Note: the PDK is modified. The flow below ran on ASAP7 with modified .lib files, in which the cells' delays, pin capacitances and power were randomly rescaled. The results are therefore not those of the original ASAP7. The other PDK files (.lef, .gds, wire RC) are unchanged.

### config.mk
export PLATFORM = asap7
export DESIGN_NAME = cv32e40p_fetch_supply_buffer_flat
export DESIGN_NICKNAME = d
export VERILOG_FILES = /design/src/rtl/cv32e40p_fetch_supply_buffer_pkg.sv /design/src/rtl/cv32e40p_fetch_supply_buffer_if.sv /design/src/rtl/cv32e40p_fetch_supply_buffer_fifo.sv /design/src/rtl/cv32e40p_fetch_supply_buffer.sv /design/src/flat_wrapper.sv
export SDC_FILE = /design/constraint.sdc
export NUM_CORES = 1
export LEC_CHECK = 0
export BC_NLDM_LIB_FILES = /design/modified/asap7sc7p5t_AO_RVT_FF_nldm_211120.lib /design/modified/asap7sc7p5t_INVBUF_RVT_FF_nldm_220122.lib /design/modified/asap7sc7p5t_OA_RVT_FF_nldm_211120.lib /design/modified/asap7sc7p5t_SIMPLE_RVT_FF_nldm_211120.lib /design/modified/asap7sc7p5t_SEQ_RVT_FF_nldm_220123.lib
export BUFFER_PORTS_ARGS = -buffer_cell BUFx2_ASAP7_75t_R
export CORE_MARGIN = 2
export CORE_UTILIZATION = 30
export CORNER = BC
export DETAILED_ROUTE_END_ITERATION = 8
export PLACE_DENSITY_LB_ADDON = 0.05
export SYNTH_ARGS = -nofsm -noshare
export SYNTH_HDL_FRONTEND = slang
export SYNTH_HIERARCHICAL = 1
export SYNTH_MINIMUM_KEEP_SIZE = 0
export SYNTH_SLANG_ARGS = --single-unit
### constraint.sdc
# times in ps, capacitances in fF
create_clock -name clk -period 320 [get_ports clk]
set_input_delay 32 -clock clk [delete_from_list [all_inputs] [get_ports clk]]
set_output_delay 32 -clock clk [all_outputs]
set_load 0.5 [all_outputs]
### src/rtl/cv32e40p_fetch_supply_buffer_pkg.sv
// Shared types and helpers for the instruction fetch supply buffer.
// Latency: n/a (declarations only).
// Backpressure: n/a.
package cv32e40p_fetch_supply_buffer_pkg;

  // Step between consecutive sequential fetch addresses (one 32-bit word).
  localparam logic [31:0] FETCH_STRIDE = 32'd4;

  // OBI request side of the prefetcher. ISSUE and WAIT_GNT both drive a request;
  // WAIT_GNT marks a request that has already been presented and must be held.
  typedef enum logic [1:0] {
    PF_IDLE     = 2'd0,
    PF_ISSUE    = 2'd1,
    PF_WAIT_GNT = 2'd2
  } prefetch_state_e;

  // Instruction fetches are always word aligned.
  function automatic logic [31:0] word_align(input logic [31:0] addr);
    return {addr[31:2], 2'b00};
  endfunction

endpackage

### src/rtl/cv32e40p_fetch_supply_buffer_if.sv
// OBI instruction port bundle between the prefetcher (master) and memory (slave).
// Latency: n/a (wires only).
// Backpressure: request/address held by the master until gnt; rvalid is not backpressured.
interface cv32e40p_fetch_supply_buffer_if;

  logic        instr_req;
  logic [31:0] instr_addr;
  logic        instr_gnt;
  logic        instr_rvalid;
  logic [31:0] instr_rdata;

  modport master (
    output instr_req,
    output instr_addr,
    input  instr_gnt,
    input  instr_rvalid,
    input  instr_rdata
  );

  modport slave (
    input  instr_req,
    input  instr_addr,
    output instr_gnt,
    output instr_rvalid,
    output instr_rdata
  );

endinterface

### src/rtl/cv32e40p_fetch_supply_buffer_fifo.sv
// Small word FIFO holding fetched instructions, with a synchronous flush.
// Latency: a push is visible on count_o/head_data_o the following cycle.
// Backpressure: none internally; the caller must never push when full without popping.
module cv32e40p_fetch_supply_buffer_fifo #(
  parameter int unsigned DEPTH = 2,
  parameter int unsigned CNT_W = $clog2(DEPTH + 1)
) (
  input  logic             clk,
  input  logic             rst_n,
  input  logic             flush_i,
  input  logic             push_i,
  input  logic [31:0]      push_data_i,
  input  logic             pop_i,
  output logic [31:0]      head_data_o,
  output logic [CNT_W-1:0] count_o
);

  localparam int unsigned       PTR_W    = (DEPTH > 1) ? $clog2(DEPTH) : 1;
  localparam logic [PTR_W-1:0]  LAST_PTR = PTR_W'(DEPTH - 1);
  localparam logic [CNT_W-1:0]  FULL_CNT = CNT_W'(DEPTH);

  logic [31:0]      mem_q [DEPTH];
  logic [PTR_W-1:0] wr_ptr_q, wr_ptr_d;
  logic [PTR_W-1:0] rd_ptr_q, rd_ptr_d;
  logic [CNT_W-1:0] cnt_q, cnt_d;

  // Pointers wrap explicitly so non-power-of-two depths work.
  function automatic logic [PTR_W-1:0] ptr_inc(input logic [PTR_W-1:0] p);
    return (p == LAST_PTR) ? '0 : p + PTR_W'(1);
  endfunction

  // Next pointer/count; flush wins over any push or pop in the same cycle.
  always_comb begin
    wr_ptr_d = wr_ptr_q;
    rd_ptr_d = rd_ptr_q;
    cnt_d    = cnt_q;
    if (flush_i) begin
      wr_ptr_d = '0;
      rd_ptr_d = '0;
      cnt_d    = '0;
    end else begin
      if (push_i) wr_ptr_d = ptr_inc(wr_ptr_q);
      if (pop_i)  rd_ptr_d = ptr_inc(rd_ptr_q);
      cnt_d = cnt_q + CNT_W'(push_i) - CNT_W'(pop_i);
    end
  end

  // Pointer and occupancy registers.
  always_ff @(posedge clk) begin
    if (!rst_n) begin
      wr_ptr_q <= '0;
      rd_ptr_q <= '0;
      cnt_q    <= '0;
    end else begin
      wr_ptr_q <= wr_ptr_d;
      rd_ptr_q <= rd_ptr_d;
      cnt_q    <= cnt_d;
    end
  end

  // Storage needs no reset: contents are only observed when count_o is non-zero.
  always_ff @(posedge clk) begin
    if (push_i && !flush_i) mem_q[wr_ptr_q] <= push_data_i;
  end

  assign head_data_o = mem_q[rd_ptr_q];
  assign count_o     = cnt_q;

  a_no_overflow: assert property (@(posedge clk) disable iff (!rst_n)
    !(push_i && !pop_i && !flush_i && (cnt_q == FULL_CNT)));

endmodule

### src/rtl/cv32e40p_fetch_supply_buffer.sv
// Prefetcher: issues OBI fetches, buffers returned words, flushes and redirects on branch.
// Latency: fetch_valid_o rises one cycle after the rvalid that delivers the word.
// Backpressure: stops issuing when buffered + in-flight words reach DEPTH; IF stage pops on fetch_ready_i.
module cv32e40p_fetch_supply_buffer
  import cv32e40p_fetch_supply_buffer_pkg::*;
#(
  parameter int unsigned DEPTH      = 2,
  parameter logic [31:0] RESET_ADDR = 32'h0
) (
  input  logic        clk,
  input  logic        rst_n,
  input  logic        req_i,
  input  logic        branch_req_i,
  input  logic [31:0] branch_addr_i,
  input  logic        fetch_ready_i,
  output logic        fetch_valid_o,
  output logic [31:0] fetch_rdata_o,
  output logic        busy_o,
  cv32e40p_fetch_supply_buffer_if.master obi_m
);

  localparam int unsigned      CNT_W   = $clog2(DEPTH + 1);
  localparam int unsigned      SUM_W   = CNT_W + 2;
  localparam logic [SUM_W-1:0] DEPTH_S = SUM_W'(DEPTH);

  prefetch_state_e  state_q, state_d;
  logic [31:0]      fetch_addr_q, fetch_addr_d;
  logic [31:0]      stale_addr_q, stale_addr_d;
  logic             stale_q, stale_d;
  logic [CNT_W-1:0] outstanding_q, outstanding_d;
  logic [CNT_W-1:0] discard_q, discard_d;
  logic [SUM_W-1:0] outstanding_w, discard_w, inflight_next;
  logic [CNT_W-1:0] fifo_cnt, fifo_cnt_next;
  logic [31:0]      branch_tgt;
  logic             instr_req;
  logic             gnt_acc, rvalid_keep, rvalid_drop;
  logic             push, pop, credit;

  assign branch_tgt  = word_align(branch_addr_i);
  assign gnt_acc     = instr_req & obi_m.instr_gnt;
  // Responses belonging to flushed requests arrive first (in-order OBI), so they
  // are recognised simply by a non-zero discard count.
  assign rvalid_drop = obi_m.instr_rvalid & (discard_q != '0);
  assign rvalid_keep = obi_m.instr_rvalid & (discard_q == '0);
  assign push        = rvalid_keep & ~branch_req_i;
  assign pop         = fetch_valid_o & fetch_ready_i & ~branch_req_i;

  // Outstanding/discard bookkeeping; a branch moves every live transaction to discard.
  always_comb begin
    outstanding_w = SUM_W'(outstanding_q);
    discard_w     = SUM_W'(discard_q);
    if (branch_req_i) begin
      discard_w     = discard_w + outstanding_w + SUM_W'(gnt_acc)
                      - SUM_W'(obi_m.instr_rvalid);
      outstanding_w = '0;
    end else begin
      discard_w     = discard_w + SUM_W'(gnt_acc & stale_q) - SUM_W'(rvalid_drop);
      outstanding_w = outstanding_w + SUM_W'(gnt_acc & ~stale_q) - SUM_W'(rvalid_keep);
    end
    outstanding_d = outstanding_w[CNT_W-1:0];
    discard_d     = discard_w[CNT_W-1:0];
  end

  // Credit looks at next-cycle totals so a granted request is already counted.
  always_comb begin
    fifo_cnt_next = branch_req_i ? '0 : fifo_cnt + CNT_W'(push) - CNT_W'(pop);
    inflight_next = SUM_W'(fifo_cnt_next) + SUM_W'(outstanding_d) + SUM_W'(discard_d);
    credit        = inflight_next < DEPTH_S;
  end

  // Fetch address: a branch hitting an ungranted request is parked until that grant.
  always_comb begin
    fetch_addr_d = fetch_addr_q;
    stale_d      = stale_q;
    stale_addr_d = stale_addr_q;
    if (gnt_acc) begin
      fetch_addr_d = stale_q ? stale_addr_q : fetch_addr_q + FETCH_STRIDE;
      stale_d      = 1'b0;
    end
    if (branch_req_i) begin
      if (instr_req && !obi_m.instr_gnt) begin
        stale_d      = 1'b1;
        stale_addr_d = branch_tgt;
      end else begin
        fetch_addr_d = branch_tgt;
      end
    end
  end

  // FSM state register.
  always_ff @(posedge clk) begin
    if (!rst_n) state_q <= PF_IDLE;
    else        state_q <= state_d;
  end

  // FSM next state: an ungranted request is always held regardless of req_i/branch.
  always_comb begin
    state_d = state_q;
    case (state_q)
      PF_IDLE: begin
        if (req_i && credit) state_d = PF_ISSUE;
      end
      PF_ISSUE, PF_WAIT_GNT: begin
        if (obi_m.instr_gnt) state_d = (req_i && credit) ? PF_ISSUE : PF_IDLE;
        else                 state_d = PF_WAIT_GNT;
      end
      default: state_d = PF_IDLE;
    endcase
  end

  // FSM outputs: request while issuing or holding; address is stable until granted.
  always_comb begin
    instr_req = (state_q == PF_ISSUE) || (state_q == PF_WAIT_GNT);
  end

  // Datapath registers.
  always_ff @(posedge clk) begin
    if (!rst_n) begin
      fetch_addr_q  <= RESET_ADDR;
      stale_addr_q  <= RESET_ADDR;
      stale_q       <= 1'b0;
      outstanding_q <= '0;
      discard_q     <= '0;
    end else begin
      fetch_addr_q  <= fetch_addr_d;
      stale_addr_q  <= stale_addr_d;
      stale_q       <= stale_d;
      outstanding_q <= outstanding_d;
      discard_q     <= discard_d;
    end
  end

  cv32e40p_fetch_supply_buffer_fifo #(
    .DEPTH (DEPTH),
    .CNT_W (CNT_W)
  ) u_fifo (
    .clk         (clk),
    .rst_n       (rst_n),
    .flush_i     (branch_req_i),
    .push_i      (push),
    .push_data_i (obi_m.instr_rdata),
    .pop_i       (pop),
    .head_data_o (fetch_rdata_o),
    .count_o     (fifo_cnt)
  );

  assign fetch_valid_o    = (fifo_cnt != '0);
  assign busy_o           = (outstanding_q != '0) || instr_req;
  assign obi_m.instr_req  = instr_req;
  assign obi_m.instr_addr = fetch_addr_q;

  a_cnt_bound: assert property (@(posedge clk) disable iff (!rst_n)
    (SUM_W'(outstanding_q) + SUM_W'(discard_q) + SUM_W'(fifo_cnt)) <= DEPTH_S);

endmodule
### src/flat_wrapper.sv
// flat-port wrapper written by rule: the top's interface ports become plain ports
module cv32e40p_fetch_supply_buffer_flat import cv32e40p_fetch_supply_buffer_pkg::*;
#(
  parameter int unsigned DEPTH      = 2,
  parameter logic [31:0] RESET_ADDR = 32'h0
)
  (clk, rst_n, req_i, branch_req_i, branch_addr_i, fetch_ready_i, fetch_valid_o, fetch_rdata_o, busy_o, obi_m_instr_req, obi_m_instr_addr, obi_m_instr_gnt, obi_m_instr_rvalid, obi_m_instr_rdata);
  cv32e40p_fetch_supply_buffer_if obi_m_i ();
  input  logic clk;
  input  logic rst_n;
  input  logic req_i;
  input  logic branch_req_i;
  input  logic [31:0] branch_addr_i;
  input  logic fetch_ready_i;
  output logic fetch_valid_o;
  output logic [31:0] fetch_rdata_o;
  output logic busy_o;
  output wire logic [$bits(obi_m_i.instr_req)-1:0] obi_m_instr_req;
  output wire logic [$bits(obi_m_i.instr_addr)-1:0] obi_m_instr_addr;
  input wire logic [$bits(obi_m_i.instr_gnt)-1:0] obi_m_instr_gnt;
  input wire logic [$bits(obi_m_i.instr_rvalid)-1:0] obi_m_instr_rvalid;
  input wire logic [$bits(obi_m_i.instr_rdata)-1:0] obi_m_instr_rdata;
  assign obi_m_instr_req = obi_m_i.instr_req;
  assign obi_m_instr_addr = obi_m_i.instr_addr;
  assign obi_m_i.instr_gnt = obi_m_instr_gnt;
  assign obi_m_i.instr_rvalid = obi_m_instr_rvalid;
  assign obi_m_i.instr_rdata = obi_m_instr_rdata;
  cv32e40p_fetch_supply_buffer #(.DEPTH(DEPTH), .RESET_ADDR(RESET_ADDR)) u_core (.clk(clk), .rst_n(rst_n), .req_i(req_i), .branch_req_i(branch_req_i), .branch_addr_i(branch_addr_i), .fetch_ready_i(fetch_ready_i), .fetch_valid_o(fetch_valid_o), .fetch_rdata_o(fetch_rdata_o), .busy_o(busy_o), .obi_m(obi_m_i));
endmodule
### asap7_excerpts/config.mk
# Some lines of asap7/config.mk
# The design's config.mk overrides what is set with ?=.
export DONT_USE_CELLS          = *x1p*_ASAP7* *xp*_ASAP7*
export DONT_USE_CELLS          += SDF* ICG*
export MIN_ROUTING_LAYER       ?= M2
export MIN_CLK_ROUTING_LAYER   ?= M4
export MAX_ROUTING_LAYER       ?= M7
### asap7_excerpts/tech.lef
# Some lines of asap7/lef/asap7_tech_1x_201209.lef
LAYER M1
  TYPE ROUTING ;
  DIRECTION VERTICAL ;
  PITCH 0.036 ;
  WIDTH 0.018 ;
END M1
LAYER M2
  TYPE ROUTING ;
  DIRECTION HORIZONTAL ;
  WIDTH 0.018 ;
  PITCH 0.045 0.036 ;
END M2
LAYER M3
  TYPE ROUTING ;
  DIRECTION VERTICAL ;
  PITCH 0.036 ;
  WIDTH 0.018 ;
END M3
LAYER M4
  TYPE ROUTING ;
  DIRECTION HORIZONTAL ;
  PITCH 0.048 ;
  WIDTH 0.024 ;
END M4
LAYER M5
  TYPE ROUTING ;
  DIRECTION VERTICAL ;
  PITCH 0.048 ;
  WIDTH 0.024 ;
END M5
LAYER M6
  TYPE ROUTING ;
  DIRECTION HORIZONTAL ;
  PITCH 0.064 ;
  WIDTH 0.032 ;
END M6
LAYER M7
  TYPE ROUTING ;
  DIRECTION VERTICAL ;
  PITCH 0.064 ;
  WIDTH 0.032 ;
  TYPE ROUTING ;
  DIRECTION VERTICAL ;
END M7
# Some lines of asap7/lef/asap7sc7p5t_28_R_1x_220121a.lef
SITE asap7sc7p5t
  CLASS CORE ;
  SIZE 0.054 BY 0.270 ;
END asap7sc7p5t
### asap7_excerpts/setRC.tcl
# Some lines of asap7/setRC.tcl
# Resistance in kohm and capacitance in fF, per um of wire. Final timing uses extracted values instead.
set_layer_rc -layer M2 -resistance 4.62311E-02 -capacitance 1.84542E-01
set_layer_rc -layer M3 -resistance 3.63251E-02 -capacitance 1.53955E-01
set_layer_rc -layer M4 -resistance 2.03083E-02 -capacitance 1.89434E-01
set_layer_rc -layer M5 -resistance 1.93005E-02 -capacitance 1.71593E-01
set_layer_rc -layer M6 -resistance 1.18619E-02 -capacitance 1.76146E-01
set_layer_rc -layer M7 -resistance 1.25311E-02 -capacitance 1.47030E-01
set_wire_rc -signal -resistance 3.23151E-02 -capacitance 1.73323E-01
set_wire_rc -clock -resistance 5.13971E-02 -capacitance 1.44549E-01
### asap7_excerpts/modified/cells.lib
/* Modified .lib (not the original ASAP7 values) */
/* An excerpt, not the whole library; the values are the modified ones that the flow read. It holds,
   for a selection of cell families, the type with the most instances after synthesis of the first
   run. It also covers part of the worst setup path after layout of the first run. Delay tables are
   given for some arcs of that path, cut to the rows and columns near its slews and loads. Where
   several tables fit an arc's edges, the slowest sets its delay; tables that set no delay on this
   path are left out. Further tables are examples, with their first few index points only. All files
   have the units and conditions of the first. Other cells, attributes and tables are omitted. */
/* /design/modified/asap7sc7p5t_AO_RVT_FF_nldm_211120.lib (modified) */
library (asap7sc7p5t_AO_RVT_FF_nldm_211120) {
  delay_model : table_lookup;
  capacitive_load_unit (1,ff);
  leakage_power_unit : "1pW";
  time_unit : "1ps";
  voltage_unit : "1V";
  nom_voltage : 0.77;
  lu_table_template (delay_template_7x7_x1) {
    variable_1 : input_net_transition;
    variable_2 : total_output_net_capacitance;
  }
  cell (AO21x2_ASAP7_75t_R) {
    area : 0.10206;
    leakage_power () {
      value : 55.4243;
    }
    pin (Y) {
      direction : output;
      function : "(A1 * A2) + (B)";
      timing () {
        related_pin : "A1";
        timing_sense : positive_unate;
        timing_type : combinational;
        cell_rise (delay_template_7x7_x1) {
          index_1 ("5, 10");
          index_2 ("1.44, 2.88, 5.76");
          values ( \
            "14.9808, 17.5119, 21.8727", \
            "15.9073, 18.4379, 22.793" \
          );
        }
      }
    }
    pin (A1) {
      direction : input;
      capacitance : 0.545279;
      rise_capacitance : 0.545279;
      fall_capacitance : 0.539358;
    }
    pin (A2) {
      direction : input;
      capacitance : 0.559291;
      rise_capacitance : 0.559224;
      fall_capacitance : 0.559291;
    }
    pin (B) {
      direction : input;
      capacitance : 0.559514;
      rise_capacitance : 0.553182;
      fall_capacitance : 0.559514;
    }
  }
}
/* /design/modified/asap7sc7p5t_INVBUF_RVT_FF_nldm_220122.lib (modified) */
library (asap7sc7p5t_INVBUF_RVT_FF_nldm_211120) {
  lu_table_template (delay_template_7x7_x1) {
    variable_1 : input_net_transition;
    variable_2 : total_output_net_capacitance;
  }
  cell (BUFx2_ASAP7_75t_R) {
    area : 0.0729;
    leakage_power () {
      value : 47.8382;
    }
    pin (Y) {
      direction : output;
      function : "A";
      timing () {
        related_pin : "A";
        timing_sense : positive_unate;
        timing_type : combinational;
        cell_rise (delay_template_7x7_x1) {
          index_1 ("5, 10");
          index_2 ("1.44, 2.88");
          values ( \
            "13.3463, 15.7516", \
            "14.95, 17.3492" \
          );
        }
      }
    }
    pin (A) {
      direction : input;
      capacitance : 0.467404;
      rise_capacitance : 0.467404;
      fall_capacitance : 0.467132;
    }
  }
  cell (INVx1_ASAP7_75t_R) {
    area : 0.04374;
    leakage_power () {
      value : 24.7883;
    }
    pin (Y) {
      direction : output;
      function : "!A";
    }
    pin (A) {
      direction : input;
      capacitance : 0.683716;
      rise_capacitance : 0.683678;
      fall_capacitance : 0.683716;
    }
  }
  cell (INVx3_ASAP7_75t_R) {
    area : 0.0729;
    pin (Y) {
      direction : output;
      function : "!A";
      timing () {
        related_pin : "A";
        timing_sense : negative_unate;
        timing_type : combinational;
        cell_fall (delay_template_7x7_x1) {
          index_1 ("10, 20, 40");
          index_2 ("5.76, 11.52, 23.04");
          values ( \
            "8.99894, 13.435, 22.4194", \
            "11.5694, 16.7122, 25.6521", \
            "14.8628, 21.7159, 32.1808" \
          );
        }
      }
    }
    pin (A) {
      direction : input;
      capacitance : 1.95945;
      rise_capacitance : 1.95867;
      fall_capacitance : 1.95945;
    }
  }
}
/* /design/modified/asap7sc7p5t_OA_RVT_FF_nldm_211120.lib (modified) */
library (asap7sc7p5t_OA_RVT_FF_nldm_211120) {
  lu_table_template (delay_template_7x7_x1) {
    variable_1 : input_net_transition;
    variable_2 : total_output_net_capacitance;
  }
  power_lut_template (power_template_7x7_x1) {
    variable_1 : input_transition_time;
    variable_2 : total_output_net_capacitance;
  }
  cell (OA211x2_ASAP7_75t_R) {
    area : 0.11664;
    leakage_power () {
      value : 94.4882;
    }
    pin (Y) {
      direction : output;
      function : "(A1 * B * C) + (A2 * B * C)";
      timing () {
        related_pin : "B";
        timing_sense : positive_unate;
        timing_type : combinational;
        when : "(A1 * !A2 * C)";
        cell_rise (delay_template_7x7_x1) {
          index_1 ("5, 10");
          index_2 ("1.44, 2.88, 5.76");
          values ( \
            "26.9802, 30.8597, 37.3082", \
            "28.3563, 32.2346, 38.686" \
          );
        }
      }
      internal_power () {
        related_pin : "C";
        when : "(!A1 * A2 * B)";
        rise_power (power_template_7x7_x1) {
          index_1 ("5, 10");
          index_2 ("1.44, 2.88, 5.76");
          values ( \
            "0.268477, 0.275495, 0.286298", \
            "0.265987, 0.272768, 0.283664" \
          );
        }
      }
    }
    pin (A1) {
      direction : input;
      capacitance : 0.600694;
      rise_capacitance : 0.595669;
      fall_capacitance : 0.600694;
    }
    pin (A2) {
      direction : input;
      capacitance : 0.633165;
      rise_capacitance : 0.632774;
      fall_capacitance : 0.633165;
    }
    pin (B) {
      direction : input;
      capacitance : 0.485089;
      rise_capacitance : 0.485089;
      fall_capacitance : 0.477623;
    }
    pin (C) {
      direction : input;
      capacitance : 0.49646;
      rise_capacitance : 0.49646;
      fall_capacitance : 0.487448;
    }
  }
}
/* /design/modified/asap7sc7p5t_SIMPLE_RVT_FF_nldm_211120.lib (modified) */
library (asap7sc7p5t_SIMPLE_RVT_FF_nldm_250407) {
  lu_table_template (delay_template_7x7) {
    variable_1 : input_net_transition;
    variable_2 : total_output_net_capacitance;
  }
  power_lut_template (power_template_7x7) {
    variable_1 : input_transition_time;
    variable_2 : total_output_net_capacitance;
  }
  cell (AND3x1_ASAP7_75t_R) {
    area : 0.08748;
    cell_leakage_power : 56.7444;
    leakage_power () {
      value : 56.7444;
    }
    pin (Y) {
      direction : output;
      function : "(A * B * C)";
    }
    pin (A) {
      direction : input;
      capacitance : 0.699055;
      rise_capacitance : 0.698092;
      fall_capacitance : 0.699055;
    }
    pin (B) {
      direction : input;
      capacitance : 0.655318;
      rise_capacitance : 0.655318;
      fall_capacitance : 0.643365;
    }
    pin (C) {
      direction : input;
      capacitance : 0.690596;
      rise_capacitance : 0.690596;
      fall_capacitance : 0.677821;
    }
  }
  cell (AND5x1_ASAP7_75t_R) {
    area : 0.11664;
    pin (Y) {
      direction : output;
      function : "(A * B * C * D * E)";
      timing () {
        related_pin : "A";
        timing_sense : positive_unate;
        timing_type : combinational;
        cell_rise (delay_template_7x7) {
          index_1 ("20, 40");
          index_2 ("5.76, 11.52");
          values ( \
            "32.1947, 44.307", \
            "35.44, 47.5911" \
          );
        }
      }
    }
    pin (A) {
      direction : input;
      capacitance : 0.605386;
      rise_capacitance : 0.603388;
      fall_capacitance : 0.605386;
    }
    pin (B) {
      direction : input;
      capacitance : 0.557512;
      rise_capacitance : 0.557512;
      fall_capacitance : 0.546672;
    }
    pin (C) {
      direction : input;
      capacitance : 0.556;
      rise_capacitance : 0.556;
      fall_capacitance : 0.544193;
    }
    pin (D) {
      direction : input;
      capacitance : 0.555655;
      rise_capacitance : 0.555655;
      fall_capacitance : 0.543202;
    }
    pin (E) {
      direction : input;
      capacitance : 0.599633;
      rise_capacitance : 0.599633;
      fall_capacitance : 0.58625;
    }
  }
  cell (FAx1_ASAP7_75t_R) {
    area : 0.20412;
    cell_leakage_power : 84.3494;
    leakage_power () {
      value : 84.3494;
    }
    pin (CON) {
      direction : output;
      function : "(!A * !B) + (!A * !CI) + (!B * !CI)";
      timing () {
        related_pin : "CI";
        timing_sense : negative_unate;
        timing_type : combinational;
        when : "(!A * B)";
        cell_rise (delay_template_7x7) {
          index_1 ("10, 20, 40");
          index_2 ("0.72, 1.44");
          values ( \
            "20.1153, 25.3901", \
            "24.2756, 29.5268", \
            "31.1008, 37.4863" \
          );
        }
      }
    }
    pin (SN) {
      direction : output;
      function : "(A * B * !CI) + (A * !B * CI) + (!A * B * CI) + (!A * !B * !CI)";
    }
    pin (A) {
      direction : input;
      capacitance : 2.28847;
      rise_capacitance : 2.28847;
      fall_capacitance : 2.28637;
    }
    pin (B) {
      direction : input;
      capacitance : 2.51102;
      rise_capacitance : 2.50736;
      fall_capacitance : 2.51102;
    }
    pin (CI) {
      direction : input;
      capacitance : 1.84944;
      rise_capacitance : 1.84692;
      fall_capacitance : 1.84944;
    }
  }
  cell (NAND2x1_ASAP7_75t_R) {
    area : 0.08748;
    cell_leakage_power : 54.7671;
    leakage_power () {
      value : 54.7671;
    }
    pin (Y) {
      direction : output;
      function : "(!A) + (!B)";
    }
    pin (A) {
      direction : input;
      capacitance : 1.11135;
      rise_capacitance : 1.11135;
      fall_capacitance : 1.07667;
    }
    pin (B) {
      direction : input;
      capacitance : 1.11297;
      rise_capacitance : 1.11131;
      fall_capacitance : 1.11297;
    }
  }
  cell (NAND2x2_ASAP7_75t_R) {
    area : 0.1458;
    pin (Y) {
      direction : output;
      function : "(!A) + (!B)";
      timing () {
        related_pin : "A";
        timing_sense : negative_unate;
        timing_type : combinational;
        cell_rise (delay_template_7x7) {
          index_1 ("20, 40");
          index_2 ("1.44, 2.88");
          values ( \
            "17.6043, 21.1031", \
            "23.5835, 28.0832" \
          );
        }
      }
    }
    pin (A) {
      direction : input;
      capacitance : 2.16206;
      rise_capacitance : 2.16206;
      fall_capacitance : 2.09728;
    }
    pin (B) {
      direction : input;
      capacitance : 2.28841;
      rise_capacitance : 2.28449;
      fall_capacitance : 2.28841;
    }
  }
  cell (NOR2x1_ASAP7_75t_R) {
    area : 0.08748;
    cell_leakage_power : 26.1476;
    leakage_power () {
      value : 26.1476;
    }
    pin (Y) {
      direction : output;
      function : "(!A * !B)";
      timing () {
        related_pin : "A";
        timing_sense : negative_unate;
        timing_type : combinational;
        cell_rise (delay_template_7x7) {
          index_1 ("5, 10");
          index_2 ("0.72, 1.44");
          values ( \
            "7.20765, 9.21438", \
            "8.5023, 10.5731" \
          );
        }
      }
      internal_power () {
        related_pin : "B";
        rise_power (power_template_7x7) {
          index_1 ("5, 10, 20");
          index_2 ("0.72, 1.44");
          values ( \
            "0.576949, 0.590283", \
            "0.562125, 0.573182", \
            "0.559505, 0.565116" \
          );
        }
      }
    }
    pin (A) {
      direction : input;
      capacitance : 1.08944;
      rise_capacitance : 1.05275;
      fall_capacitance : 1.08944;
    }
    pin (B) {
      direction : input;
      capacitance : 1.10419;
      rise_capacitance : 1.10419;
      fall_capacitance : 1.10223;
    }
  }
  cell (OR3x1_ASAP7_75t_R) {
    area : 0.08748;
    cell_leakage_power : 63.3418;
    leakage_power () {
      value : 63.3418;
    }
    pin (Y) {
      direction : output;
      function : "(A) + (B) + (C)";
      timing () {
        related_pin : "A";
        timing_sense : positive_unate;
        timing_type : combinational;
        cell_rise (delay_template_7x7) {
          index_1 ("5, 10");
          index_2 ("0.72, 1.44, 2.88");
          values ( \
            "9.3864, 11.3421, 15.0079", \
            "10.7087, 12.6669, 16.3396" \
          );
        }
      }
    }
    pin (A) {
      direction : input;
      capacitance : 0.607936;
      rise_capacitance : 0.607936;
      fall_capacitance : 0.606794;
    }
    pin (B) {
      direction : input;
      capacitance : 0.570264;
      rise_capacitance : 0.559358;
      fall_capacitance : 0.570264;
    }
    pin (C) {
      direction : input;
      capacitance : 0.601029;
      rise_capacitance : 0.588842;
      fall_capacitance : 0.601029;
    }
  }
  cell (XNOR2x2_ASAP7_75t_R) {
    area : 0.16038;
    cell_leakage_power : 138.929;
    leakage_power () {
      value : 138.929;
    }
    pin (Y) {
      direction : output;
      function : "(A * B) + (!A * !B)";
      timing () {
        related_pin : "B";
        timing_sense : negative_unate;
        timing_type : combinational;
        when : "!A";
        cell_fall (delay_template_7x7) {
          index_1 ("10, 20");
          index_2 ("1.44, 2.88");
          values ( \
            "34.2609, 37.7051", \
            "36.8016, 40.2475" \
          );
        }
      }
    }
    pin (A) {
      direction : input;
      capacitance : 0.85497;
      rise_capacitance : 0.849906;
      fall_capacitance : 0.85497;
    }
    pin (B) {
      direction : input;
      capacitance : 0.801329;
      rise_capacitance : 0.801329;
      fall_capacitance : 0.725391;
    }
  }
}
/* /design/modified/asap7sc7p5t_SEQ_RVT_FF_nldm_220123.lib (modified) */
library (asap7sc7p5t_SEQ_RVT_FF_nldm_220123) {
  lu_table_template (delay_template_7x7) {
    variable_1 : input_net_transition;
    variable_2 : total_output_net_capacitance;
  }
  power_lut_template (passive_power_template_7x1) {
    variable_1 : input_transition_time;
  }
  cell (DFFHQNx1_ASAP7_75t_R) {
    area : 0.2916;
    leakage_power () {
      value : 67.8141;
    }
    pin (QN) {
      direction : output;
      function : "IQN";
      timing () {
        related_pin : "CLK";
        timing_sense : non_unate;
        timing_type : rising_edge;
        cell_rise (delay_template_7x7) {
          index_1 ("10, 20");
          index_2 ("0.72, 1.44, 2.88");
          values ( \
            "36.3876, 39.7779, 45.3944", \
            "39.0285, 42.4618, 48.0708" \
          );
        }
      }
    }
    pin (CLK) {
      direction : input;
      capacitance : 0.469809;
      rise_capacitance : 0.465704;
      fall_capacitance : 0.469809;
      internal_power () {
        when : "(!D * !QN)";
        fall_power (passive_power_template_7x1) {
          index_1 ("5, 10");
          values ( \
            "0.693441, 0.687844" \
          );
        }
      }
    }
    pin (D) {
      direction : input;
      capacitance : 0.559215;
      rise_capacitance : 0.559215;
      fall_capacitance : 0.55733;
    }
    ff (IQN,IQNN) {
      clocked_on : "CLK";
      next_state : "!D";
    }
  }
}
(results with the modified .lib)
### Word-level counts from Yosys, hierarchy flattened

Memories as Yosys holds them, arrays and structs flattened. A register that Yosys moved wholly into a read port is not among the register bits.
Index checks and enable logic that the tools add are counted.

| word-level totals | value |
|---|---|
| RAM bits | 64 |
| input port bits | 71 |
| logic and storage cells | 74 |
| flip-flop bits (word level) | 73 |
| memories | 1 |
| latch bits | 0 |
| bits in read-only memories | 0 |
| output and inout bits | 67 |

| operators by class | value |
|---|---|
| bitwise gates (word level) | 11 |
| equality and inequality tests | 3 |
| shift-type cells | 0 |
| reduce and logical (&&, ||, !) cells | 15 |
| multiplexer cells | 20 |
| div/mod/pow operators | 0 |
| multiply operators | 0 |
| add/subtract/negate cells | 14 |
| $lt $le $gt $ge | 1 |

Memory list:

| name | words | width | read ports | clocked after Yosys merged registers in | write ports | line | source |
|---|---|---|---|---|---|---|---|
| u_core.u_fifo.mem_q | 2 | 32 | 1 | 1 | 1 | cv32e40p_fetch_supply_buffer_fifo.sv:22 | `logic [31:0] mem_q [DEPTH];` |

Operators by type and width:

| cell | count |
|---|---|
| two-way mux 32 bit | 4 |
| adder 32 x 3 -> 32 bit, second input constant | 1 |
| two-way mux 1 bit | 10 |
| two-way mux 2 bit | 5 |
| subtractor 2 x 1 -> 2 bit | 4 |
| bitwise AND 1 bit | 7 |
| adder 2 bit | 3 |
| nonzero test 2 bit | 3 |
| adder 2 x 1 -> 2 bit | 2 |
| adder 4 x 2 -> 4 bit | 1 |
| logical NOT 2 bit | 2 |
| < comparator 4 x 2 -> 1 bit, second input constant | 1 |
| one-hot mux 2 bit (2 select lines) | 1 |
| OR reduction 2 bit | 2 |
| adder 2 x 2 -> 3 bit | 1 |
| logical AND 1 bit | 3 |
| adder 1 bit, second input constant | 2 |
| bitwise AND 1 x 2 -> 2 bit | 1 |
| == test 2 x 1 -> 1 bit, second input constant | 1 |
| == test 2 bit, second input constant | 1 |
| logical NOT 1 bit | 2 |
| logical OR 1 bit | 2 |
| inequality test 2 x 1 -> 1 bit, second input constant | 1 |
| inverter 1 bit | 2 |
| other kinds (2) | 2 |

### Depth between registers and ports, before layout

Gate-level depths: netlist of the first run.

| logic depth | value |
|---|---|
| word-level depth | 14 |
| gate-level depth with buffers | 11 |
| mapped depth without buffers | 10 |

### Hierarchy

Netlist of the first run, hierarchy kept.

By module, submodules not included:

| module | times used | area each (um^2) | sequential area each (um^2) | cells each |
|---|---|---|---|---|
| cv32e40p_fetch_supply_buffer | 1 | 60.434 | 20.120 | 487 |
| cv32e40p_fetch_supply_buffer_fifo | 1 | 44.921 | 20.120 | 336 |

### Worst setup path after synthesis of the first run

Ideal clock, no wire load.

| path | value |
|---|---|
| path type | register -> register |
| from | register u_core.state_q[1] |
| to | register u_core.state_q[0] |
| slack | -10.2 ps |
| path buffers | 1 |
| cell stages (with the launch flop) | 12 |
| arrival time | 314.3 ps |
| clock period less this slack | 330.2 ps |
| setup time | 15.8 ps |
| required time | 304.2 ps |
| cells stage by stage | DFFHQNx1 > XNOR2x2 > INVx3 > NAND2x2 > INVx2 > BUFx6f > FAx1 > XNOR2x2 > XNOR2x2 > NAND2x1 > AND5x1 > OA211x2 |

| between the ends | value |
|---|---|
| cells in the longest elaborated chain, start to end | 14 |
| elaborated cells between the ends (all ways) | 24 |
| those cells by class | add/sub: 8; order compare: 1; eq/ne: 3; mux: 5; bitwise: 3; reduce/logical: 4 |

Ends and longest elaborated chain:

| what | line | source |
|---|---|---|
| from (decl) | cv32e40p_fetch_supply_buffer.sv:26 | `prefetch_state_e state_q, state_d;` |
| from (signal assigned) | cv32e40p_fetch_supply_buffer.sv:93 | `else state_q <= state_d;` |
| == test 2 x 1 -> 1 bit / == test 2 bit (equally long branches) | cv32e40p_fetch_supply_buffer.sv:113 | `instr_req = (state_q == PF_ISSUE) \|\| (state_q == PF_WAIT_GNT);` |
| logical OR 1 bit * | cv32e40p_fetch_supply_buffer.sv:113 |  |
| named net obi_m_instr_req | flat_wrapper.sv:18 | `output wire logic [$bits(obi_m_i.instr_req)-1:0] obi_m_instr_req;` |
| bitwise AND 1 bit * | cv32e40p_fetch_supply_buffer.sv:40 | `assign gnt_acc = instr_req & obi_m.instr_gnt;` |
| bitwise AND 1 x 2 -> 2 bit | cv32e40p_fetch_supply_buffer.sv:58 | `outstanding_w = outstanding_w + SUM_W'(gnt_acc & ~stale_q) - SUM_W'(rvalid_keep);` |
| adder 2 bit | cv32e40p_fetch_supply_buffer.sv:58 |  |
| subtractor 2 x 1 -> 2 bit | cv32e40p_fetch_supply_buffer.sv:58 |  |
| two-way mux 2 bit | cv32e40p_fetch_supply_buffer.sv:52 | `if (branch_req_i) begin` |
| adder 2 x 2 -> 3 bit | cv32e40p_fetch_supply_buffer.sv:67 | `inflight_next = SUM_W'(fifo_cnt_next) + SUM_W'(outstanding_d) + SUM_W'(discard_d);` |
| adder 4 x 2 -> 4 bit * | cv32e40p_fetch_supply_buffer.sv:67 |  |
| < comparator 4 x 2 -> 1 bit * | cv32e40p_fetch_supply_buffer.sv:68 | `credit = inflight_next < DEPTH_S;` |
| logical AND 1 bit * | cv32e40p_fetch_supply_buffer.sv:101, cv32e40p_fetch_supply_buffer.sv:104 |  |
| two-way mux 1 bit | cv32e40p_fetch_supply_buffer.sv:104 | `if (obi_m.instr_gnt) state_d = (req_i && credit) ? PF_ISSUE : PF_IDLE;` |
| two-way mux 2 bit | cv32e40p_fetch_supply_buffer.sv:104 |  |
| one-hot mux 2 bit (2 select lines) | cv32e40p_fetch_supply_buffer.sv:99 | `case (state_q)` |

Mark *: on every way through the listed nets, which the timed path passes. The rest lies on a longest branch.
A chain may end at the register's enable or synchronous reset.

### Final worst setup path of the first run

| path | value |
|---|---|
| from | register u_core.state_q[0] |
| to | register u_core.state_q[0] |

| between the ends | value |
|---|---|
| cells in the longest elaborated chain, start to end | 14 |
| elaborated cells between the ends (all ways) | 24 |
| those cells by class | add/sub: 8; order compare: 1; eq/ne: 3; mux: 5; bitwise: 3; reduce/logical: 4 |

Ends and longest elaborated chain:

| what | line |
|---|---|
| == test 2 x 1 -> 1 bit / == test 2 bit (equally long branches) | cv32e40p_fetch_supply_buffer.sv:99, cv32e40p_fetch_supply_buffer.sv:113 |
| logical OR 1 bit | cv32e40p_fetch_supply_buffer.sv:113 |
| bitwise AND 1 bit | cv32e40p_fetch_supply_buffer.sv:40 |
| bitwise AND 1 x 2 -> 2 bit | cv32e40p_fetch_supply_buffer.sv:58 |
| adder 2 bit | cv32e40p_fetch_supply_buffer.sv:58 |
| subtractor 2 x 1 -> 2 bit | cv32e40p_fetch_supply_buffer.sv:58 |
| two-way mux 2 bit | cv32e40p_fetch_supply_buffer.sv:52 |
| adder 2 x 2 -> 3 bit | cv32e40p_fetch_supply_buffer.sv:67 |
| adder 4 x 2 -> 4 bit | cv32e40p_fetch_supply_buffer.sv:67 |
| < comparator 4 x 2 -> 1 bit | cv32e40p_fetch_supply_buffer.sv:68 |
| logical AND 1 bit | cv32e40p_fetch_supply_buffer.sv:101, cv32e40p_fetch_supply_buffer.sv:104 |
| two-way mux 1 bit | cv32e40p_fetch_supply_buffer.sv:104 |
| two-way mux 2 bit | cv32e40p_fetch_supply_buffer.sv:104 |
| one-hot mux 2 bit (2 select lines) | cv32e40p_fetch_supply_buffer.sv:99 |

Several ways; a longest one is shown, not always the timed one.

### The excerpt's cells in the synthesized netlist of the first run

Instances and area:

| cell type | count | area of all instances (um^2) |
|---|---|---|
| DFFHQNx1 | 138 | 40.241 |
| INVx1 | 89 | 3.893 |
| NOR2x1 | 74 | 6.474 |
| NAND2x1 | 71 | 6.211 |
| OA211x2 | 56 | 6.532 |
| AO21x2 | 56 | 5.715 |
| BUFx2 | 38 | 2.770 |
| OR3x1 | 32 | 2.799 |
| AND3x1 | 24 | 2.100 |
| XNOR2x2 | 21 | 3.368 |
| AND5x1 | 2 | 0.233 |
| INVx3 | 2 | 0.146 |
| FAx1 | 1 | 0.204 |
| NAND2x2 | 1 | 0.146 |
| types not in the excerpt (25) | 218 | 24.524 |
| all cells | 823 | 105.355 |

### Worst setup path after layout of the first run, arc by arc

With extracted wires. A load is pins plus wire; the timer also models wire resistance, so a delay can differ from the table's value at that load.

| start of the path | value |
|---|---|
| path type | register -> register |
| launch clock arrival | 60.7 ps |

Arcs:

| cell type | arc | edges | wire delay to the input (ps) | input slew (ps) | fanout | output load (fF) | cell delay (ps) |
|---|---|---|---|---|---|---|---|
| DFFHQNx1 | CLK to QN | rise to rise | 0.0 | 11.4 | 2 | 1.62 | 40.8 |
| XNOR2x2 | B to Y | rise to rise | 0.1 | 19.0 | 7 | 6.61 | 41.4 |
| INVx3 | A to Y | rise to fall | 1.2 | 33.1 | 10 | 9.11 | 17.0 |
| NAND2x2 | A to Y | fall to rise | 0.8 | 24.0 | 2 | 1.98 | 20.2 |
| INVx2 | A to Y | rise to fall | 0.1 | 21.2 | 2 | 2.57 | 9.3 |
| FAx1 | CI to CON | fall to rise | 0.1 | 11.6 | 1 | 0.91 | 22.1 |
| XNOR2x2 | A to Y | rise to rise | 0.1 | 37.2 | 1 | 0.85 | 33.9 |
| XNOR2x2 | B to Y | rise to fall | 0.1 | 10.3 | 1 | 1.09 | 33.5 |
| NAND2x1 | A to Y | fall to rise | 0.0 | 10.1 | 2 | 1.66 | 17.3 |
| AND5x1 | A to Y | rise to rise | 0.1 | 29.5 | 1 | 0.81 | 23.3 |
| OA211x2 | B to Y | rise to rise | 0.1 | 9.8 | 1 | 0.75 | 26.4 |

| end of the path | value |
|---|---|
| arrival time | 348.7 ps |
| required time | 374.0 ps |
| slack | 25.3 ps |

(results with the modified .lib)
==> results.txt, run 1 <==
- The flow ran to the end, and the final reports show no timing, DRC or antenna violations.
* TritonCTS clock tree: done
* Number of nets with antenna violations after routing: 0
- Setup violations remaining at the end of the flow were counted as 0.
* Share of final-layout standard cells stronger than drive strength 1: 48.04%
* Number of I/O pins: 138
- The floorplan has 68 rows.
- Share of the cycle needed by the critical path after routing: 92.10%
* Global placement routability congestion: 0.5381
- Overall track demand over capacity in global routing: 6.466%
* Number of remaining DRC errors: 0
- After clock tree synthesis, the clock-pin slew on the worst setup and hold paths is 11 ps.
- Total congestion overflow: 0
- First-pass DRT Iterations: 4
- Worst min-delay path class: input pin to register
- Sum Neg Setup Slack: 0 ps
- The wire-length estimate of the detail-placed layout is 1955 um.
* Drt first-iter violations: 113
- Combinational logic burns 29.7% of the power.
* Clock H-tree levels: 4
- The mapped netlist covers 105.4 um^2.
- Leaving out fill and tap cells, the most frequent cell in the layout is BUFx2.
- Fin. Hold Viols: 0
* Vertical extent of the die: 22.74 um
* Leading cell types by total area after synthesis: DFFHQNx1, OA211x2, NOR2x1, NAND2x1, AO21x2
- Post-synthesis sequential element count: 138
- After detailed placement, the design holds a cell count of 1055.
* NumNets Final: 1104
- For the pin with the worst max-slew slack, the measured transition is 84.90 ps.
- Critical Path AT: 349 ps
* Effective utilization at floorplan: 30.71%
- Sequential share of the synthesized area: 38.20%
- Counting every sink on the clock net gives 138.
* WP data required: 374 ps
* Root cell of the clock tree: BUFx4
* Count of fill cells added during filler insertion: 1747
- Global routing consumed, on the M2 layer, 14.23% of the routing resources.
- Internal cell power: 0.001657 W
- Final std cells w/o fill: 1181
- Dividing total power by cell area gives a power density of 17940 nW/um^2.
* Fraction of power spent switching nets: 27.44%
- Post-Synthesis Mean Instance Area: 0.1280 um^2
* M4 global-route usage: 2.624%
- M2 is the most crowded layer.
* Clock power frac: 29.2%
- DR vias: 7826
* Endpoint class of the critical path: register
* Critical-path maximum fanout: 10
- For the worst-skew pair, the clock arrives at the later sink with an insertion delay of 62 ps.
- Share of the synthesized area in the top cell type: 38.20%
* Nature of the critical path startpoint: register
- The worst pin sits at a relative slew slack of 73.47%.
* Clock skew: 4.011 ps
* Overall power: 0.002284 W
* Max Buffers Root-to-Sink: 2
- Post-CTS repair changed the size of 0 cells.
- Fin. max-slew vios: 0
* Count of cell types in the netlist: 39
- Minimum clock period after layout: 294.7 ps
* Unrepaired setup endpoints after global routing: no
* Drt via density: 6.627
- Global-route wire length before repair: 4168 um
* Max-cap violations: 0
* Number of I/O port buffers: 135
* Power share of the sequential group: 41.1%
- TritonCTS created 17 clock buffers.
- Of all cell types, the one taking the most synthesized area is DFFHQNx1.
- The critical path is of the register to register type.
- Commonest non-fill, non-tap cells in the layout: BUFx2, DFFHQNx1, INVx1
- The floorplan step defined a core boundary enclosing 343.0 um^2.
- Leakage component of the power: 48.61 nW
- Synthesis warning total: 34
* Largest vdd supply drop: 5.719 mV
* Cell count after synthesis: 823
- GR Layer Usage M3: 13.06%
- Vias in the first global route: 7434
- Dividing the detail-routed wire length by the instance count gives 2.339 um.
* Net switching power figure: 0.0006265 W
- Highest attainable clock frequency: 3.393 GHz
- Die X-Extent: 22.74 um
* Layout overhead on the synthesized area: 20.80%
- The final layout contains routed wiring with a total length of 2762 um.
- Area of the die: 517.1 um^2
- Synthesis produced a netlist with a net count of 895.
- Pin count of the biggest net entering global routing: 43
- Antenna cells: 0
critical path, cell delays in order, from the launching register on:
cell and delay [ps]:
DFFHQNx1 41, XNOR2x2 41, INVx3 17, NAND2x2 20, INVx2 9, FAx1 22
XNOR2x2 34, XNOR2x2 34, NAND2x1 17, AND5x1 23, OA211x2 26
Yosys cell counts, drive strengths merged:
master	number
AOI22	1
NOR2	74
OA21	55
NAND2	72
OR3	33
XNOR2	24
AND3	26
INV	92
OA22	1
AO22	4
AND2	13
AOI211	1
OR5	7
BUF	62
OR2	5
DFFHQN	138
OR4	10
AO32	9
AO21	94
AND5	2
OA211	56
OAI22	2
AO221	11
XOR2	2
OAI21	21
AND4	2
AOI21	5
FA	1
cell type report:
cell class	instances	area, um^2	share of cell area [%]
inverters	92	4.097	3.219
clock inverters	8	0.6269	0.4926
well taps	136	3.966	3.116
repair buffers	252	19.11	15.02
multi-input cells	531	54.47	42.80
flip-flops and latches	138	40.26	31.63
clock buffers	24	4.739	3.723
stage by stage:
| step | hold WS, ps | setup WS [ps] | area (um^2) | utilization (%) |
|---|---|---|---|---|
| after floorplan | 29.40 | -8.019 | 105.4 | - |
| after global placement | 40.49 | 22.03 | 115.1 | 33.54 |
| after detailed placement | 40.65 | 21.20 | 115.1 | 33.54 |
| after CTS | 0.1551 | 25.65 | 127.2 | 37.08 |
| after global routing | 1.210 | 16.19 | 127.3 | 37.10 |
| final | 3.643 | 25.29 | 127.3 | 37.10 |
worst paths after layout:
| kind | slack (ps) | endpoint | cells after the start | startpoint |
|---|---|---|---|---|
| setup / recovery | 25 | u_core/state_q[0]$_SDFFE_PN0P_ | 10 | u_core/state_q[0]$_SDFFE_PN0P_ |
| hold / removal | 4 | u_core/outstanding_q[1]$_SDFF_PN0_ | 3 | branch_req_i |
| hold reg to reg | 40 | u_core/obi_m.instr_addr[1]$_SDFF_PN0_ | 2 | u_core/obi_m.instr_addr[1]$_SDFF_PN0_ |
| setup reg to reg | 25 | u_core/state_q[0]$_SDFFE_PN0P_ | 10 | u_core/state_q[0]$_SDFFE_PN0P_ |
power by group through the flow:
stage	logic (W)	registers, W	clock network [W]
floorplan	0.000526	0.000946	0
global placement	0.000663	0.000958	0
detailed placement	0.000662	0.000957	0
CTS	0.000689	0.000939	0.000678
global route	0.000721	0.000945	0.000699
finish	0.000679	0.000938	0.000667
metal layers:
layer,wire [um],up-vias,part of all wire [%]
M1,-,3213,-
M2,1172,4224,42
M3,1318,304,48
M4,190,85,6.9
M5,81,0,2.9
M6,0,0,0
M7,0,-,0
registers in the layout (all words and copies together), names as in the netlist, named ones only:
| signal | count |
|---|---|
| u_core/state_q | 2 |
| u_core/u_fifo/rd_ptr_q | 1 |
| u_core/discard_q | 2 |
| u_core/outstanding_q | 2 |
| u_core/u_fifo/mem_q | 64 |
| u_core/u_fifo/count_o | 2 |
| u_core/obi_m.instr_addr | 32 |
| u_core/stale_q | 1 |
| u_core/u_fifo/wr_ptr_q | 1 |
| u_core/stale_addr_q | 30 |
timing repair:
action,in CTS,in global routing
setup buffers,0,0
endpoints found under the hold margin,107,1
setup endpoints to repair,0,0
hold buffers,93,1
cells by family after synthesis:
family | after synthesis | share of synthesized area (%)
AOI/OAI and AO/OA | 260 | 26.72
xor gates and xnor gates | 26 | 3.999
adders and majority gates | 1 | 0.1937
and+or+nand+nor | 244 | 20.77
buffers and inverters | 154 | 10.12
DFF | 138 | 38.20
(Power assumes the default switching activity.)
==> run 2: changes to the inputs <==
Settings changed: CORE_ASPECT_RATIO from default to 1.75.
(results with the modified .lib)
==> run 2 against run 1 <==
  * Flip-flop and latch count unchanged
  * Worst setup slack got worse by 1.7 ps
  * First-iteration DRC count increased by 29%
  * Non-clock buffer count decreased by 29
  * Count of clock-buffer cells in the layout decreased by 2
  * Register-to-register slack got worse by 2 ps
  * Combinational power decreased by 0.9%
  * Highest routed layer unchanged
  * Clock power increased by 41%
  * Sequential power about the same
==> results.txt, run 2 (synthesis results as in run 1) <==
* Vertical extent of the die: 28.79 um (was 22.74 um)
- The clock latency of the later-clocked register in the worst-skew pair came to 59 ps (was 62 ps).
- The count of non-filler cells in the finished layout came to 1198 (was 1181).
- The largest driver fanout on the critical path was 10 (unchanged).
- The CTS buffer count is 17 (unchanged).
- The final hold violation count was 0 (unchanged).
- Leakage component of the power: 49.76 nW (was 48.61 nW)
- Number of I/O pins: 138 (unchanged)
- The cell chosen for the clock root is BUFx8 (was BUFx4).
- Share of final-layout standard cells stronger than drive strength 1: 46.56% (was 48.04%)
- The total congestion overflow after global routing came to 0 (unchanged).
* Register with the highest flop count: u_core/u_fifo/mem_q (unchanged)
- The die span in x was 18.17 um (was 22.74 um).
* Critical Path AT: 345 ps (was 349 ps)
- Clock H-tree levels: 4 (unchanged)
- The via count of the first global-routing pass came to 7295 (was 7434).
* Count of fill cells added during filler insertion: 1715 (was 1747)
- Antenna cells: 0 (unchanged)
- The power after layout was 0.002551 W (was 0.002284 W).
- Overall track demand over capacity in global routing: 6.434% (was 6.466%)
- The required arrival time at the worst endpoint was 369 ps (was 374 ps).
- The element type at the critical path start was a register (unchanged).
- The clock transition time at the flip-flop clock pins of the worst setup and hold paths came to 11 ps (about the same).
* Highest attainable clock frequency: 3.373 GHz (was 3.393 GHz)
- The layout net count is 1075 (was 1104).
- The number of port buffers came to 135 (unchanged).
* Launching point of the worst reg2reg path: u_core/state_q[0]$_SDFFE_PN0P_ (unchanged)
- Unrepaired setup endpoints after global routing: no (unchanged)
- Pin count of the biggest net entering global routing: 27 (was 43)
- DR vias: 7712 (was 7826)
* Setup WS pre-CTS: 21.96 ps (was 21.20 ps)
- The post-placement cell count is 1108 (was 1055).
* Worst min-delay path class: input pin to register (unchanged)
- The most frequent standard cell in the layout excluding fill and tap cells is BUFx2 (unchanged).
- Global-route wire length before repair: 4155 um (was 4168 um)
* DP HPWL: 2031 um (was 1955 um)
- Clock Sink Count: 138 (unchanged)
- Drt first-iter violations: 146 (was 113)
- Start point of the worst hold path: obi_m_instr_rdata[29] (was branch_req_i)
- Commonest non-fill, non-tap cells in the layout: BUFx2, DFFHQNx1, INVx1 (unchanged).
- Status: finished, final reports clean (unchanged).
- Endpoint class of the critical path: register (unchanged)
- Fin. max-slew vios: 0 (unchanged)
- The layout overhead on the synthesized area was 22.61% (was 20.80%).
- The count of nets left with antenna violations after detail routing is 0 (unchanged).
* Global placement routability congestion: 0.5479 (was 0.5381)
- The detailed-route wire length came to 2787 um (was 2762 um).
* Final setup violation count: 0 (unchanged)
* Max-cap violations: 0 (unchanged)
* Power per standard cell area: 19750 nW/um^2 (was 17940 nW/um^2)
- The time the final worst path needs with I/O delays and setup came to 296.4 ps (was 294.7 ps).
* Worst Setup SP: u_core/state_q[0]$_SDFFE_PN0P_ (unchanged)
- The worst-case vdd ir drop was 5.359 mV (was 5.719 mV).
* Number of flip-flops under the largest register name: 64 (unchanged)
* Cell row count: 91 (was 68)
* Resized Gates After CTS: 0 (unchanged)
- The total die area is 523.0 um^2 (was 517.1 um^2).
* Worst slew margin relative to its limit: 64.71% (was 73.47%)
- Clock skew: 5.778 ps (was 4.011 ps)
- The TritonCTS clock tree is done (unchanged).
* Actual slew at the worst max-slew pin: 112.9 ps (was 84.90 ps)
- Core footprint: 346.3 um^2 (was 343.0 um^2)
- The start-to-end type of the worst setup path is register to register (unchanged).
* Number of remaining DRC errors: 0 (unchanged)
* Wire length per cell after detailed routing: 2.326 um (was 2.339 um)
* Max Buffers Root-to-Sink: 2 (unchanged)
* Setup Buffers After CTS: 0 (unchanged)
- The worst path setup slack after routing came to 23.57 ps (was 25.29 ps).
- First-pass DRT Iterations: 4 (unchanged)
- The detailed-route vias per instance was 6.437 (was 6.627).
* Effective utilization at floorplan: 30.42% (was 30.71%)
* Fraction of the core area covered by cells at the end of the flow: 37.30% (was 37.10%)
* Share of the cycle needed by the critical path after routing: 92.64% (was 92.10%)
## run 2: cell count changes in the layout (fill, tap and decap cells not counted), sizes merged
cell / change
INV: +2
BUF: -31
## run 2: worst paths after layout
| path | end | cells after the start | slack [ps] |
|---|---|---|---|
| hold / removal | u_core/u_fifo/mem_q[1][29]$_DFFE_PP_ | 3 | 3 |
| setup / recovery | u_core/state_q[0]$_SDFFE_PN0P_ | 10 | 24 |
| hold reg to reg | u_core/obi_m.instr_addr[1]$_SDFF_PN0_ | 2 | 39 |
| setup reg to reg | u_core/state_q[0]$_SDFFE_PN0P_ | 10 | 24 |
## run 2: area by class of cell
class | instances | area (um^2) | share of cell area, %
Multi-Input combinational cell | 531 | 54.47 | 42.17
Sequential cell | 138 | 40.26 | 31.16
Timing Repair Buffer | 223 | 17.10 | 13.24
Clock buffer | 22 | 7.159 | 5.542
Tap cell | 182 | 5.307 | 4.108
Inverter | 92 | 4.097 | 3.172
Clock inverter | 10 | 0.7873 | 0.6095
## run 2: report_power, final
group | total (W) | switching (W) | internal (W)
Combinational | 0.000673 | 0.000257 | 0.000416
Sequential | 0.000940 | 0.000108 | 0.000832
Clock | 0.000938 | 0.000302 | 0.000636
Total | 0.00255 | 0.000667 | 0.00188
## run 2: per-stage QoR
| step | hold WS, ps | area, um^2 | setup TNS [ps] |
|---|---|---|---|
| 5_1_grt | 0.02311 | 129.2 | 0 |
| 6_report | 3.354 | 129.2 | 0 |
| 3_5_place_dp | 37.95 | 117.0 | 0 |
| 4_1_cts | 0.05643 | 128.8 | 0 |
| 3_3_place_gp | 37.98 | 117.0 | 0 |
| 2_1_floorplan | 29.40 | 105.4 | -8.019 |
## run 2: metal layers
layer	vias up	wire, um	track usage (%)
M1	3155	-	-
M2	4152	1130	13.52
M3	328	1322	12.83
M4	77	228	2.741
M5	0	106	2.287
M6	0	0	0
M7	-	0	0
## run 2: repair_timing
| action | 4_1_cts | 5_1_grt |
|---|---|---|
| endpoints found under the hold margin | 76 | 6 |
| hold buffers | 53 | 5 |
| endpoints found under the setup margin | 0 | 0 |
## run 2: critical path: stages (launching register included)
cell,delay (ps)
DFFHQNx1,40
XNOR2x2,41
INVx3,17
NAND2x2,21
INVx2,9
FAx1,22
XNOR2x2,34
XNOR2x2,34
NAND2x1,18
AND5x1,23
OA211x2,26
==> run 3: changes to the inputs <==
Settings changed: CAP_MARGIN from default to 20, REMOVE_ABC_BUFFERS from default to 1.
(results with the modified .lib)
==> run 3 against run 2 <==
  * Flip-flop and latch count unchanged
  * Worst setup slack about the same
  * Combinational power about the same
  * Wire length decreased by 2.4%
  * Highest routed layer unchanged
  * Die area unchanged
  * Total power about the same
  * Hold slack got worse by 0.61 ps
  * Register-to-register slack about the same
  * Via count decreased by 0.48%
  * Sequential share of layout area about the same
  * Cell area about the same
  * Clock power about the same
==> results.txt, run 3 (synthesis results as in run 1) <==
- Status: finished, final reports clean (unchanged)
* Launching point of the worst reg2reg path: u_core/state_q[1]$_SDFFE_PN0P_ (was u_core/state_q[0]$_SDFFE_PN0P_)
- Most repeated library cell on the critical path: XNOR2x2 (unchanged)
- Core footprint: 346.3 um^2 (unchanged)
* Slowest stage delay, CP: 41 ps (about the same)
* Number of I/O pins: 138 (unchanged)
* Overall track demand over capacity in global routing: 6.282% (was 6.434%)
* Die X-Extent: 18.17 um (unchanged)
* Effective utilization at floorplan: 30.42% (unchanged)
* Most common cell after layout, fill and taps aside: BUFx2 (unchanged)
- Number of buffers inserted for hold repair after clock tree synthesis: 49 (was 53)
- The total die area was 523.0 um^2 (unchanged).
- Share of final-layout standard cells stronger than drive strength 1: 46.45% (was 46.56%)
* Amount of wire on M4 after detailed routing: 234 um (was 228 um)
- Clock Sink Count: 138 (unchanged)
- Leakage component of the power: 49.63 nW (was 49.76 nW)
- Most Crowded Layer GR: M2 (unchanged)
- Pin count of the biggest net entering global routing: 32 (was 27)
- The total non-filler cell area in the finished layout was 129.1 um^2 (was 129.2 um^2).
- The power spent charging and discharging nets was 0.0006510 W (was 0.0006665 W).
- The worst slack at placement was 19.76 ps (was 21.96 ps).
- The length of routed wiring on M2 came to 1109 um (was 1130 um).
* Root cell of the clock tree: BUFx8 (unchanged)
- The number of buffers on the longest clock path came to 2 (unchanged).
* Detailed Route WL: 2720 um (was 2787 um)
* Share of the cycle needed by the critical path after routing: 92.64% (about the same)
- Power per standard cell area: 19770 nW/um^2 (was 19750 nW/um^2)
- Worst reg-to-reg setup slack: 24 ps (about the same)
* Wire length on M3: 1296 um (was 1322 um)
* TritonCTS clock tree: done (unchanged)
- The element type at the critical path start was a register (unchanged).
* Actual slew at the worst max-slew pin: 90.21 ps (was 112.9 ps)
- Setup Buffers After CTS: 0 (unchanged)
- Worst Setup SP: u_core/state_q[1]$_SDFFE_PN0P_ (was u_core/state_q[0]$_SDFFE_PN0P_)
- The level count of the clock H-tree came to 4 (unchanged).
* Fraction of power spent switching nets: 25.51% (was 26.12%)
- The type of element capturing the critical path is a register (unchanged).
- Sum Neg Setup Slack: 0 ps (unchanged)
- DR vias: 7675 (was 7712)
- The count of cells resized by post-cts repair is 0 (unchanged).
- Worst setup path endpoint: u_core/state_q[0]$_SDFFE_PN0P_ (unchanged)
* Commonest non-fill, non-tap cells in the layout: BUFx2, DFFHQNx1, INVx1 (unchanged)
- The power after layout was 0.002552 W (was 0.002551 W).
* Total clock buffers created by CTS: 17 (unchanged)
- Unrepaired setup endpoints after global routing: no (unchanged).
- Clock skew: 6.783 ps (was 5.778 ps)
- The number of pins exceeding their max-slew limit in the final report is 0 (unchanged).
- List of cells traversed by the critical path: XNOR2x2 -> INVx3 -> NAND2x2 -> INVx2 -> FAx1 -> XNOR2x2 -> XNOR2x2 -> NAND2x1 -> AND5x1 -> OA211x2 (unchanged).
- The internal power of the cells is 0.001901 W (was 0.001885 W).
- First-pass DRT Iterations: 4 (unchanged)
- The worst reg-to-reg path cell count was 10 (unchanged).
- Critical R2R Capture: u_core/state_q[0]$_SDFFE_PN0P_ (unchanged)
- The share of total power in sequential cells is 36.9% (was 36.8%).
* Vias in the first global route: 7316 (was 7295)
- Antenna cells: 0 (unchanged)
- The global-route M2 utilization came to 13.16% (was 13.52%).
- Wire length per cell after detailed routing: 2.274 um (was 2.326 um)
- M4 global-route usage: 3.096% (was 2.741%)
* Number of flip-flops under the largest register name: 64 (unchanged)
- The achievable clock frequency came to 3.373 GHz (about the same).
- The site row count came to 91 (unchanged).
* Worst slew margin relative to its limit: 71.81% (was 64.71%)
- The sum of buffers and inverters on the critical path was 2 (unchanged).
* Minimum clock period after layout: 296.4 ps (about the same)
- The count of nets left with antenna violations after detail routing came to 0 (unchanged).
- The weighted congestion at the end of routability-driven global placement was 0.5394 (was 0.5479).
* Layout overhead on the synthesized area: 22.53% (was 22.61%)
- The arrival time at the worst endpoint was 346 ps (was 345 ps).
* Portion of total power attributed to combinational logic: 26.3% (was 26.4%)
* Critical-path maximum fanout: 10 (unchanged)
- The number of setup violations in the final report was 0 (unchanged).
* Global-route wire length before repair: 4092 um (was 4155 um)
- Max-cap violations: 0 (unchanged)
- The detailed-route vias per instance is 6.417 (was 6.437).
- The clock transition time at the flip-flop clock pins of the worst setup and hold paths came to 9 ps (was 11 ps).
- GR Layer Usage M3: 12.53% (was 12.83%)
- The critical path depth was 10 (unchanged).
- The worst path setup slack after routing is 23.56 ps (was 23.57 ps).
- The class of the tightest hold or removal check is input pin to register (unchanged).
- Slowest cell on the critical path: XNOR2x2 (unchanged)
- The DRC violation count after routing is 0 (unchanged).
* Number of I/O port buffers: 135 (unchanged)
* DP HPWL: 2015 um (was 2031 um)
- Vertical extent of the die: 28.79 um (unchanged)
- The instance area after placement came to 116.8 um^2 (was 117.0 um^2).
* Fin. Hold Viols: 0 (unchanged)
- Critical Setup Path Class: register to register (unchanged)
- Register with the highest flop count: u_core/u_fifo/mem_q (unchanged)
- The layout net count came to 1073 (was 1075).
- The iteration-0 DRC count of the detailed router came to 152 (was 146).
- The cell type group with the largest total delay on the critical path is XOR/XNOR gates (unchanged).
- WP data required: 370 ps (was 369 ps)
* Final std cells w/o fill: 1196 (was 1198)
- The total congestion overflow after global routing came to 0 (unchanged).
- Placed Cells: 1105 (was 1108)
* Clock power frac: 36.8% (about the same)
- Count of fill cells added during filler insertion: 1781 (was 1715)
- Clock latency reported for the late side of the worst-skew pair: 60 ps (was 59 ps)
- Largest vdd supply drop: 5.878 mV (was 5.359 mV)
==> run 3: cell count changes in the layout (fill, tap and decap cells not counted), sizes merged <==
cell,change
BUF,+1
INV,-3
==> run 3: how the worst min path moves through the flow <==
stage / startpoint / end / slack, ps / depth (start not counted)
floorplan: rst_n / register / 29 / 1
global placement: u_core/obi_m.instr_addr[1]$_SDFF_PN0_ / u_core/obi_m.instr_addr[1]$_SDFF_PN0_ / 38 / 2
detailed placement: u_core/obi_m.instr_addr[1]$_SDFF_PN0_ / u_core/obi_m.instr_addr[1]$_SDFF_PN0_ / 38 / 2
CTS: branch_addr_i[8] / u_core/stale_addr_q[8]$_SDFFE_PN0P_ / 0.08 / 2
global route: obi_m_instr_rdata[3] / u_core/u_fifo/mem_q[0][3]$_DFFE_PP_ / 0.2 / 3
finish: branch_addr_i[8] / u_core/stale_addr_q[8]$_SDFFE_PN0P_ / 3 / 2
==> run 3: per-stage QoR <==
| step | utilization [%] | hold WS (ps) |
|---|---|---|
| 2_1_floorplan | - | 29.40 |
| 3_3_place_gp | 33.73 | 38.21 |
| 3_5_place_dp | 33.73 | 38.29 |
| 4_1_cts | 37.07 | 0.08114 |
| 5_1_grt | 37.28 | 0.2213 |
| 6_report | 37.28 | 2.744 |
==> run 3: cell type report <==
class,count,area (um^2),area share [%]
multi-input cells,531,54.47,42.20
flip-flops and latches,138,40.26,31.18
repair buffers,221,16.97,13.15
clock buffers,25,7.509,5.817
well taps,182,5.307,4.111
inverters,92,4.097,3.174
clock inverters,7,0.4811,0.3727
==> run 3: per-layer routing <==
layer / up-vias / part of all wire [%]
M4: 50 / 8.6
M7: - / 0
M2: 4154 / 41
M5: 0 / 2.9
M1: 3150 / -
M6: 0 / 0
M3: 321 / 48
==> run 3: power groups by stage <==
| stage | sequential, W | clock, W | combinational (W) |
|---|---|---|---|
| final | 0.000941 | 0.000939 | 0.000672 |
| after global routing | 0.000948 | 0.000976 | 0.000714 |
| after CTS | 0.000942 | 0.000955 | 0.000679 |
| after detailed placement | 0.000959 | 0 | 0.000663 |
| after global placement | 0.000959 | 0 | 0.000663 |
| after floorplan | 0.000953 | 0 | 0.000500 |
